## config.mk

```make
export PLATFORM = asap7
export DESIGN_NAME = axi_bw_response_arbiter
export DESIGN_NICKNAME = d
export VERILOG_FILES = /design/src/rtl/axi_node_pkg.sv /design/src/rtl/axi_rr_arb.sv /design/src/rtl/axi_bw_response_arbiter.sv
export SDC_FILE = /design/constraint.sdc
export NUM_CORES = 1
export LEC_CHECK = 0
export ABC_AREA = 1
export BUFFER_PORTS_ARGS = -buffer_cell BUFx2_ASAP7_75t_R
export CAP_MARGIN = 15
export CORE_MARGIN = 2
export CORE_UTILIZATION = 45
export CORNER = BC
export CTS_CLUSTER_DIAMETER = 8
export CTS_CLUSTER_SIZE = 10
export DETAILED_ROUTE_END_ITERATION = 8
export PLACE_DENSITY = 0.82
export SKIP_LAST_GASP = 1
export SLEW_MARGIN = 10
export SYNTH_ARGS = -nofsm -noshare
export SYNTH_HDL_FRONTEND = slang
export SYNTH_SLANG_ARGS = --single-unit
```

## constraint.sdc

```tcl
# times in ps, capacitances in fF
create_clock -name clk -period 535 [get_ports clk]
set_input_delay 80.25 -clock clk [delete_from_list [all_inputs] [get_ports clk]]
set_output_delay 80.25 -clock clk [all_outputs]
set_load 1 [all_outputs]
```

## src/rtl/axi_node_pkg.sv

```systemverilog
// Shared definitions for the AXI node: BRESP encodings and the routing-width helper
// used to size initiator-side IDs.
package axi_node_pkg;

   localparam logic [1:0] RESP_OKAY   = 2'b00;
   localparam logic [1:0] RESP_EXOKAY = 2'b01;
   localparam logic [1:0] RESP_SLVERR = 2'b10;
   localparam logic [1:0] RESP_DECERR = 2'b11;

   // Width of a source index; a single source still needs one bit.
   function automatic int route_w(input int n);
      return (n <= 1) ? 1 : $clog2(n);
   endfunction

endpackage

```

## src/rtl/axi_rr_arb.sv

```systemverilog
// Combinational N-way round-robin arbiter: the search starts at ptr_i and wraps.
// Produces a one-hot (or zero) grant plus its binary index.
module axi_rr_arb
   import axi_node_pkg::*;
#(
   parameter int N  = 4,
   parameter int IW = route_w(N)
) (
   input  logic [N-1:0]  req_i,
   input  logic [IW-1:0] ptr_i,
   output logic [N-1:0]  gnt_o,
   output logic [IW-1:0] idx_o,
   output logic          vld_o
);

   // ptr_i < N and k < N, so one conditional subtraction is a full modulo.
   function automatic logic [IW-1:0] wrap_idx(input int v);
      return (v >= N) ? IW'(v - N) : IW'(v);
   endfunction

   logic [IW-1:0] sel_s;
   logic          found_s;

   // First requester at or after the pointer wins.
   always_comb begin
      gnt_o   = '0;
      idx_o   = '0;
      found_s = 1'b0;
      sel_s   = '0;
      for (int k = 0; k < N; k++) begin
         sel_s = wrap_idx(int'(ptr_i) + k);
         if (!found_s && req_i[sel_s]) begin
            gnt_o[sel_s] = 1'b1;
            idx_o        = sel_s;
            found_s      = 1'b1;
         end else begin
            found_s = found_s;
         end
      end
      vld_o = found_s;
   end

endmodule

```

## src/rtl/axi_bw_response_arbiter.sv

```systemverilog
// Per-target B-channel arbiter: round-robin over the initiator-side decoders, strips the
// routing bits from BID and drives one registered B channel toward the target port.
module axi_bw_response_arbiter
   import axi_node_pkg::*;
#(
   parameter int N_INIT_PORT = 4,
   parameter int AXI_ID_IN   = 3,
   parameter int AXI_ID_OUT  = AXI_ID_IN + route_w(N_INIT_PORT),
   parameter int AXI_USER_W  = 6
) (
   input  logic                              clk,
   input  logic                              rst_n,
   input  logic [N_INIT_PORT*AXI_ID_OUT-1:0] bid_i,
   input  logic [N_INIT_PORT*2-1:0]          bresp_i,
   input  logic [N_INIT_PORT*AXI_USER_W-1:0] buser_i,
   input  logic [N_INIT_PORT-1:0]            bvalid_i,
   output logic [N_INIT_PORT-1:0]            bready_o,
   output logic [AXI_ID_IN-1:0]              bid_o,
   output logic [1:0]                        bresp_o,
   output logic [AXI_USER_W-1:0]             buser_o,
   output logic                              bvalid_o,
   input  logic                              bready_i
);

   localparam int IW = route_w(N_INIT_PORT);

   logic [N_INIT_PORT-1:0] gnt_s;
   logic [IW-1:0]          win_s;
   logic                   win_vld_s;
   logic                   load_en_s;

   logic [IW-1:0]          rr_q,     rr_d;
   logic                   bvalid_q, bvalid_d;
   logic [AXI_ID_IN-1:0]   bid_q,    bid_d;
   logic [1:0]             bresp_q,  bresp_d;
   logic [AXI_USER_W-1:0]  buser_q,  buser_d;

   axi_rr_arb #(
      .N  (N_INIT_PORT),
      .IW (IW)
   ) u_arb (
      .req_i (bvalid_i),
      .ptr_i (rr_q),
      .gnt_o (gnt_s),
      .idx_o (win_s),
      .vld_o (win_vld_s)
   );

   // rst_n gates the ready so no decoder sees a handshake while the node is held in reset.
   assign load_en_s = rst_n & (~bvalid_q | bready_i);
   assign bready_o  = gnt_s & {N_INIT_PORT{load_en_s}};

   // Next state of the output register and the round-robin pointer.
   always_comb begin
      rr_d     = rr_q;
      bvalid_d = bvalid_q;
      bid_d    = bid_q;
      bresp_d  = bresp_q;
      buser_d  = buser_q;
      if (win_vld_s && load_en_s) begin
         bvalid_d = 1'b1;
         bid_d    = bid_i[int'(win_s)*AXI_ID_OUT +: AXI_ID_IN];
         bresp_d  = bresp_i[int'(win_s)*2 +: 2];
         buser_d  = buser_i[int'(win_s)*AXI_USER_W +: AXI_USER_W];
         rr_d     = (win_s == IW'(N_INIT_PORT - 1)) ? '0 : win_s + IW'(1);
      end else if (bready_i) begin
         bvalid_d = 1'b0;
      end else begin
         bvalid_d = bvalid_q;
      end
   end

   // State registers.
   always_ff @(posedge clk or negedge rst_n) begin
      if (!rst_n) begin
         rr_q     <= '0;
         bvalid_q <= 1'b0;
         bid_q    <= '0;
         bresp_q  <= 2'b00;
         buser_q  <= '0;
      end else begin
         rr_q     <= rr_d;
         bvalid_q <= bvalid_d;
         bid_q    <= bid_d;
         bresp_q  <= bresp_d;
         buser_q  <= buser_d;
      end
   end

   assign bvalid_o = bvalid_q;
   assign bid_o    = bid_q;
   assign bresp_o  = bresp_q;
   assign buser_o  = buser_q;

endmodule

```

==> qor.txt, run 1 <==
Status -> completed
R2r worst-path depth -> 10
Initial drt markers -> 22
Minimum clock period -> 468 ps
Fraction of final layout cells with drive strength greater than 1 -> 34.8%
Part of the cycle the worst path needs -> 87.5%
Startpoint of the worst-slack reg-to-reg timing path -> rr_q[0]
Logic depth of the worst setup path including buffers -> 10
Standard-cell row count -> 27
Number of top-level design ports -> 75
CTS sink count -> 14
Max transition margin -> 45.4%
Data arrival time of the worst path -> 388 ps
Delay of the slowest cell on the worst path -> 84 ps
Number of buffers between clock root and the deepest sink -> 2
Slowest CP cell -> DFFASRHQNx1
Synthesized area per cell -> 0.118 µm²
Sum of M3 wire segment lengths after detailed routing -> 256 µm
Flip-flop and latch count after synthesis -> 14
Fillers -> 311
Die Y -> 11.6 µm
CP Launch Type -> register
Post-route M2 wirelength -> 188 µm
Effective utilization at floorplan -> 47.2%
Count of inserted antenna diode cells -> 0
DRT Wirelength -> 564 µm
Cell depth of the worst min-delay path -> 1
Detailed-route via count -> 1,955
Class of the most critical setup path -> register to output pin
Crit path max fanout -> 18
Via count of the first global-routing pass -> 1,929
Main combinational cell family by area after synthesis -> simple AND/OR/NAND/NOR gates
Pre-CTS setup slack -> 104 ps
Root Driver -> BUFx2
Area growth from synthesis to layout -> 24.0%
Post-CTS Repair Setup Buffers -> 0
Simple-gate share of the synthesized area -> 41.9%
Wire length per cell after detailed routing -> 1.63 µm
Unrepaired setup endpoints after global routing -> false
Slew at the pin with the worst max-slew slack -> 175 ps
Final Hold Fails -> 0
Leftover overflow at the end of global routing -> 0
Drt drc -> 0
Maximum Capacitance Violations -> 0
Post-CTS Resized -> 0
Fraction of the mapped netlist area in compound gates -> 24.3%
Highest achievable clock rate -> 2140 MHz
Buffers & Inverters on Critical Path -> 2
Adder-cell area share of the yosys netlist -> 0%
Worst path top cell family by delay -> simple AND/OR/NAND/NOR gates
Max-slew violation count -> 0
Die span in x -> 11.6 µm
Register-to-register setup slack -> 188 ps
Clock tree from TritonCTS -> built
Required time at the endpoint of the critical path -> 455 ps
M4 WL -> 65 µm
Clock slew at the register clock pins of the worst setup and hold paths -> 20 ps
Cell occurring most often along the worst timing path -> NOR2x2
Finish-stage setup viols -> 0
Number of CTS-inserted buffers -> 3
Post-layout worst setup margin -> 66.8 ps
Die ar. -> 133 µm²
Largest net degree at the start of global routing -> 24
Placed Instances -> 343
IO buf count -> 66
Skew final -> 2.34 ps
Most common cell after layout, fill and taps aside -> BUFx2
Post-synthesis instance area -> 25.7 µm²
Final sum of negative setup slack -> 0 ps
Hold buffer count at cts -> 0
Synthesized instance count -> 217
Wire length of the first global-routing pass -> 919 µm
Overall global routing resource usage -> 5.19%
Series of cell instances along the critical path -> INVx6 -> NOR2x2 -> NOR2x2 -> NOR2x2 -> OAI21x1 -> NOR2x1 -> OAI21x1 -> NOR2x2 -> AND2x2 -> BUFx2
Capture instance of the worst register-to-register path -> buser_o[0]
Min-delay worst type -> register to register
1st-pass router iterations -> 4
Number of synthesis warnings -> 1
Depth of the CTS H-tree -> 1
Synth cell types -> 29
Detail Route Antenna Nets -> 0
Post-synthesis sequential area ratio -> 20.7%
Half-perimeter wire length of the detailed placement result -> 488 µm
Startpoint of the tightest hold check path -> bvalid_o
Element type at the critical path end -> output pin
Vias per inst -> 5.63
Total Nets Final -> 353
XOR/XNOR Fraction of Synth Area -> 1.88%
Clock latency on the worst-skew pair -> 32 ps
Weighted congestion reported at the end of routability-driven placement -> 0.560
Count of placed standard cells in the final layout, fillers left out -> 347
Hold Path End -> bvalid_o
Commonest non-fill, non-tap cells in the layout -> 69 x BUFx2, 38 x NOR2x1, 36 x AOI21x1
Core box area -> 54.3 µm²
==> worst max-delay path by stage <==
stage	start	endpoint	slack [ps]
2_1_floorplan	bvalid_i[2]	bready_o[3]	207
3_3_place_gp	rr_q[0]	bready_o[3]	104
3_5_place_dp	rr_q[0]	bready_o[3]	104
4_1_cts	rr_q[0]	bready_o[3]	67
5_1_grt	rr_q[0]	bready_o[3]	53
6_report	rr_q[0]	bready_o[3]	67
==> state kept, by name (all words and copies together) (netlist names) <==
signal,flops
buser_o,6
bid_o,3
bresp_o,2
rr_q,2
bvalid_o,1
==> metal layers <==
layer	share of wire (%)	track usage, %
M7	0	0
M4	12	2.63
M6	0	0
M5	9.6	2.88
M2	33	9.74
M3	45	10.2
==> final cells by class <==
cell class | instances | area, µm² | share of cell area, %
clock buffer | 4 | 0.394 | 1.24
inverter | 29 | 1.39 | 4.35
multi-input combinational | 163 | 17.5 | 54.9
sequential | 14 | 5.31 | 16.7
tap | 54 | 1.57 | 4.95
tie | 14 | 0.612 | 1.92
timing repair buffer | 69 | 5.07 | 15.9
==> kinds of logic (layout without fill, tap and decap cells) <==
logic type,Yosys count,in the layout
buffers and inverters,39,102
DFF,14,14
AOI/OAI and AO/OA,54,54
other,1,14
xor gates and xnor gates,3,3
and+or+nand+nor,106,106
==> metrics by stage <==
step / cell area, µm² / hold WS [ps] / util [%]
final: 31.8 / 40.8 / 58.6
after global routing: 31.8 / 42.3 / 58.6
after CTS: 31.8 / 41.0 / 58.6
after detailed placement: 31.4 / 40.9 / 57.9
after global placement: 31.4 / 40.2 / 57.9
after floorplan: 26.2 / 39.1 / -
==> cells in the mapped netlist <==
| library cell | count | area, µm² |
|---|---|---|
| OA21x2 | 1 | 0.102 |
| DFFASRHQNx1 | 14 | 5.31 |
| INVx1 | 25 | 1.09 |
| AND3x1 | 3 | 0.262 |
| BUFx3 | 2 | 0.175 |
| BUFx6f | 1 | 0.146 |
| INVx2 | 3 | 0.175 |
| XOR2x2 | 2 | 0.321 |
| BUFx12f | 3 | 0.787 |
| XNOR2x2 | 1 | 0.160 |
| NOR3x1 | 8 | 1.28 |
| OR2x2 | 3 | 0.262 |
| NAND3x1 | 1 | 0.160 |
| AOI21x1 | 36 | 4.20 |
| INVx6 | 1 | 0.117 |
| NAND2x2 | 5 | 0.729 |
| AO21x1 | 5 | 0.437 |
| AO32x1 | 1 | 0.117 |
| AND4x1 | 1 | 0.102 |
| AND2x4 | 1 | 0.146 |
| NAND2x1 | 35 | 3.06 |
| TIEHIx1 | 1 | 0.0437 |
| BUFx2 | 3 | 0.219 |
| BUFx4f | 1 | 0.117 |
| OAI21x1 | 10 | 1.17 |
| OA31x2 | 1 | 0.219 |
| NOR2x1 | 38 | 3.32 |
| AND2x2 | 3 | 0.262 |
| NOR2x2 | 8 | 1.17 |
Power of run 1 is not shown: default switching activity piles up to over one toggle a cycle in this logic, so the estimate is an artifact.
==> inputs of run 2 (changes only) <==
--- a/config.mk
+++ b/config.mk
@@ -14,7 +14,7 @@
 export CTS_CLUSTER_DIAMETER = 8
 export CTS_CLUSTER_SIZE = 10
 export DETAILED_ROUTE_END_ITERATION = 8
-export PLACE_DENSITY = 0.82
+export PLACE_DENSITY = 0.74
 export SKIP_LAST_GASP = 1
 export SLEW_MARGIN = 10
 export SYNTH_ARGS = -nofsm -noshare
==> constraint.sdc (replaced) <==
# times in ps, capacitances in fF
create_clock -name clk -period 551 [get_ports clk]
set_input_delay 82.65 -clock clk [delete_from_list [all_inputs] [get_ports clk]]
set_output_delay 82.65 -clock clk [all_outputs]
set_load 1 [all_outputs]
==> qor.txt, run 2 (same netlist as run 1, synthesis figures left out) <==
Class of the most critical setup path -> register to output pin
Standard-cell row count -> 27
Wire length of the first global-routing pass -> 900 µm
Clock slew at the register clock pins of the worst setup and hold paths -> 20 ps
Number of CTS-inserted buffers -> 3
Skew final -> 2.01 ps
Detail Route Antenna Nets -> 0
Post-CTS Repair Setup Buffers -> 0
Finish-stage setup viols -> 0
Post-CTS Resized -> 0
Half-perimeter wire length of the detailed placement result -> 479 µm
Unrepaired setup endpoints after global routing -> false
Series of cell instances along the critical path -> XOR2x2 -> OAI21x1 -> NAND2x1 -> OAI21x1 -> OAI21x1 -> NOR2x2 -> AND2x2 -> BUFx2
Weighted congestion reported at the end of routability-driven placement -> 0.539
Post-detailed-placement cell area -> 31.5 µm²
Status -> completed
Register-to-register setup slack -> 177 ps
Slowest CP cell -> DFFASRHQNx1
Die ar. -> 133 µm²
Minimum clock period -> 498 ps
Cell occurring most often along the worst timing path -> OAI21x1
Core box area -> 54.3 µm²
Clock latency on the worst-skew pair -> 32 ps
Commonest non-fill, non-tap cells in the layout -> 69 x BUFx2, 38 x NOR2x1, 36 x AOI21x1
Largest net degree at the start of global routing -> 24
Data arrival time of the worst path -> 415 ps
M3 usage in global routing -> 8.88%
Total Nets Final -> 352
Most common cell after layout, fill and taps aside -> BUFx2
Via count of the first global-routing pass -> 1,840
Vias per inst -> 5.64
Final sum of negative setup slack -> 0 ps
Root Driver -> BUFx2
Highest achievable clock rate -> 2010 MHz
Max transition margin -> 45.2%
Initial drt markers -> 15
Worst path top cell family by delay -> compound AO/OA/AOI/OAI gates
Fraction of final layout cells with drive strength greater than 1 -> 34.6%
1st-pass router iterations -> 2
Capture instance of the worst register-to-register path -> bresp_o[0]
Area growth from synthesis to layout -> 24.1%
Pre-CTS setup slack -> 93.0 ps
Die Y -> 11.6 µm
CP Launch Type -> register
Part of the cycle the worst path needs -> 90.4%
Final Hold Fails -> 0
Post-layout worst setup margin -> 52.9 ps
IO buf count -> 66
M2 usage -> 9.91%
Max-slew violation count -> 0
Effective utilization at floorplan -> 47.2%
Element type at the critical path end -> output pin
R2r worst-path depth -> 8
Required time at the endpoint of the critical path -> 468 ps
Hold Path End -> bvalid_o
Min-delay worst type -> register to register
Detailed-route via count -> 1,953
Flip-flop count of the largest register, all copies and words added -> 6
Startpoint of the tightest hold check path -> bvalid_o
Number of buffers between clock root and the deepest sink -> 2
Slew at the pin with the worst max-slew slack -> 175 ps
Crit path max fanout -> 18
CTS sink count -> 14
Overall global routing resource usage -> 5.07%
Worst Hold Margin -> 41.0 ps
Depth of the CTS H-tree -> 1
Count of inserted antenna diode cells -> 0
Maximum Capacitance Violations -> 0
Clock tree from TritonCTS -> built
Hold buffer count at cts -> 0
Delay of the slowest cell on the worst path -> 102 ps
Post-route cell area -> 31.9 µm²
Number of top-level design ports -> 75
Leftover overflow at the end of global routing -> 0
GR M4 Demand/Resource -> 3.16%
Most Crowded Layer GR -> M2
Drt drc -> 0
Buffers & Inverters on Critical Path -> 1
Die span in x -> 11.6 µm
Cell depth of the worst min-delay path -> 1
Startpoint of the worst-slack reg-to-reg timing path -> rr_q[0]
DRT Wirelength -> 558 µm
Wire length per cell after detailed routing -> 1.61 µm
run 2: worst max path at each step:
stage	slack, ps	to	startpoint	depth (start not counted)
6_report	53	bready_o[3]	rr_q[0]	8
5_1_grt	40	bready_o[3]	rr_q[0]	8
4_1_cts	56	bready_o[3]	rr_q[0]	8
3_5_place_dp	93	bready_o[3]	rr_q[0]	8
3_3_place_gp	94	bready_o[3]	rr_q[0]	8
2_1_floorplan	218	bready_o[3]	bvalid_i[2]	9
run 2: stage by stage:
step           std cells  util, %
3_3_place_gp         341     57.5
4_1_cts              346     58.6
6_report             346     58.6
5_1_grt              346     58.6
3_5_place_dp         342     57.9
2_1_floorplan        230        -
run 2: per-layer routing:
layer / routed length [µm] / up-vias
M7: 0 / -
M1: - / 817
M2: 191 / 974
M3: 232 / 123
M5: 58 / 0
M4: 75 / 39
M6: 0 / 0
run 2: cell type report:
| cell class | instances | area [µm²] |
|---|---|---|
| clock buffer | 4 | 0.394 |
| multi-input combinational | 163 | 17.5 |
| sequential | 14 | 5.31 |
| tie | 14 | 0.612 |
| fill | 316 | 22.5 |
| tap | 54 | 1.57 |
| inverter | 29 | 1.39 |
| timing repair buffer | 68 | 5.10 |
run 2: worst reg2reg max path, stage by stage, from the launching register on:
cell and delay [ps]:
DFFASRHQNx1 102, XOR2x2 59, OAI21x1 18, NAND2x1 16
OAI21x1 9, OAI21x1 82, NOR2x2 53, AOI21x1 20
AOI21x1 11
Power of run 2 is left out for the same reason.
==> inputs of run 3 (changes only) <==
--- a/config.mk
+++ b/config.mk
@@ -15,6 +15,7 @@
 export CTS_CLUSTER_SIZE = 10
 export DETAILED_ROUTE_END_ITERATION = 8
 export PLACE_DENSITY = 0.74
+export RECOVER_POWER = 100
 export SKIP_LAST_GASP = 1
 export SLEW_MARGIN = 10
 export SYNTH_ARGS = -nofsm -noshare
==> qor.txt, run 3 (same netlist as run 1, synthesis figures left out) <==
Clock tree from TritonCTS -> built
Half-perimeter wire length of the detailed placement result -> 479 µm
Part of the cycle the worst path needs -> 90.4%
Finish-stage setup viols -> 0
Die ar. -> 133 µm²
Flip-flop count of the largest register, all copies and words added -> 6
Wire length of the first global-routing pass -> 900 µm
Depth of the CTS H-tree -> 1
Class of the most critical setup path -> register to output pin
Post-route cell area -> 31.8 µm²
Root Driver -> BUFx2
Commonest non-fill, non-tap cells in the layout -> 70 x BUFx2, 38 x NOR2x1, 36 x AOI21x1
Via count of the first global-routing pass -> 1,840
Final sum of negative setup slack -> 0 ps
Detail Route Antenna Nets -> 0
Element type at the critical path end -> output pin
Startpoint of the worst-slack reg-to-reg timing path -> rr_q[0]
Startpoint of the tightest hold check path -> bvalid_o
Detailed-route via count -> 1,952
Status -> completed
Vias per inst -> 5.64
Initial drt markers -> 15
Core box area -> 54.3 µm²
Drt drc -> 0
Hold buffer count at cts -> 0
Post-CTS Resized -> 0
Weighted congestion reported at the end of routability-driven placement -> 0.539
Overall global routing resource usage -> 5.07%
Standard-cell row count -> 27
CP Launch Type -> register
Sum of M3 wire segment lengths after detailed routing -> 232 µm
Fraction of final layout cells with drive strength greater than 1 -> 34.6%
Max transition margin -> 45.2%
CTS sink count -> 14
Number of buffers between clock root and the deepest sink -> 2
IO buf count -> 66
Max-slew violation count -> 0
Crit path max fanout -> 18
Skew final -> 2.07 ps
DRT Wirelength -> 558 µm
Data arrival time of the worst path -> 416 ps
Slew at the pin with the worst max-slew slack -> 175 ps
Minimum clock period -> 498 ps
Required time at the endpoint of the critical path -> 468 ps
Min-delay worst type -> register to register
Number of CTS-inserted buffers -> 3
Die span in x -> 11.6 µm
Effective utilization at floorplan -> 47.2%
Count of placed standard cells in the final layout, fillers left out -> 346
Wire length per cell after detailed routing -> 1.61 µm
M4 WL -> 75 µm
Largest net degree at the start of global routing -> 24
Highest achievable clock rate -> 2010 MHz
Post-CTS Repair Setup Buffers -> 0
Clock latency on the worst-skew pair -> 32 ps
Total Nets Final -> 352
Die Y -> 11.6 µm
Area growth from synthesis to layout -> 24.1%
Unrepaired setup endpoints after global routing -> false
Post-layout worst setup margin -> 52.8 ps
Count of inserted antenna diode cells -> 0
Post-detailed-placement cell area -> 31.5 µm²
Final Hold Fails -> 0
Most common cell after layout, fill and taps aside -> BUFx2
Pre-CTS setup slack -> 93.0 ps
Launching instance or port of the critical path -> rr_q[0]
Clock slew at the register clock pins of the worst setup and hold paths -> 20 ps
1st-pass router iterations -> 2
Number of top-level design ports -> 75
Post-route M2 wirelength -> 190 µm
Placed Instances -> 342
Leftover overflow at the end of global routing -> 0
Maximum Capacitance Violations -> 0
## run 3: final cells by class
| type | count | area, µm² |
|---|---|---|
| fillers | 317 | 22.5 |
| multi-input cells | 163 | 17.5 |
| flip-flops and latches | 14 | 5.31 |
| repair buffers | 68 | 5.09 |
| well taps | 54 | 1.57 |
| inverters | 29 | 1.39 |
| tie cells | 14 | 0.612 |
| clock buffers | 4 | 0.394 |
## run 3: layer usage
layer | track usage [%] | part of all wire [%] | vias to the layer above
M7 | 0 | 0 | -
M1 | - | - | 817
M6 | 0 | 0 | 0
M2 | 9.91 | 34 | 973
M4 | 3.16 | 13 | 39
M3 | 8.88 | 42 | 123
M5 | 3.18 | 10 | 0
## run 3: per-stage QoR
stage	hold WS, ps	utilization [%]
after global routing	42.4	58.6
final	41.0	58.6
after CTS	40.9	58.6
after floorplan	39.1	-
after detailed placement	40.8	57.9
after global placement	40.2	57.5
## run 3: final timing paths
| kind | cells past startpoint | slack, ps | to |
|---|---|---|---|
| worst max-delay path | 8 | 53 | bready_o[3] |
| worst min-delay path | 1 | 41 | bvalid_o |
| min in group asynchronous | 1 | 53 | bid_o[1] |
| max in group asynchronous | 1 | 486 | bresp_o[0] |
| worst max register to register | 8 | 177 | bresp_o[0] |
| worst min register to register | 1 | 41 | bvalid_o |
## run 3: critical path, stage by stage, from the launching register on
cell and delay, ps:
DFFASRHQNx1 102, XOR2x2 54, OAI21x1 18, NAND2x1 15
OAI21x1 9, OAI21x1 82, NOR2x2 50, AND2x2 29
BUFx2 14
Power of run 3 is left out for the same reason.
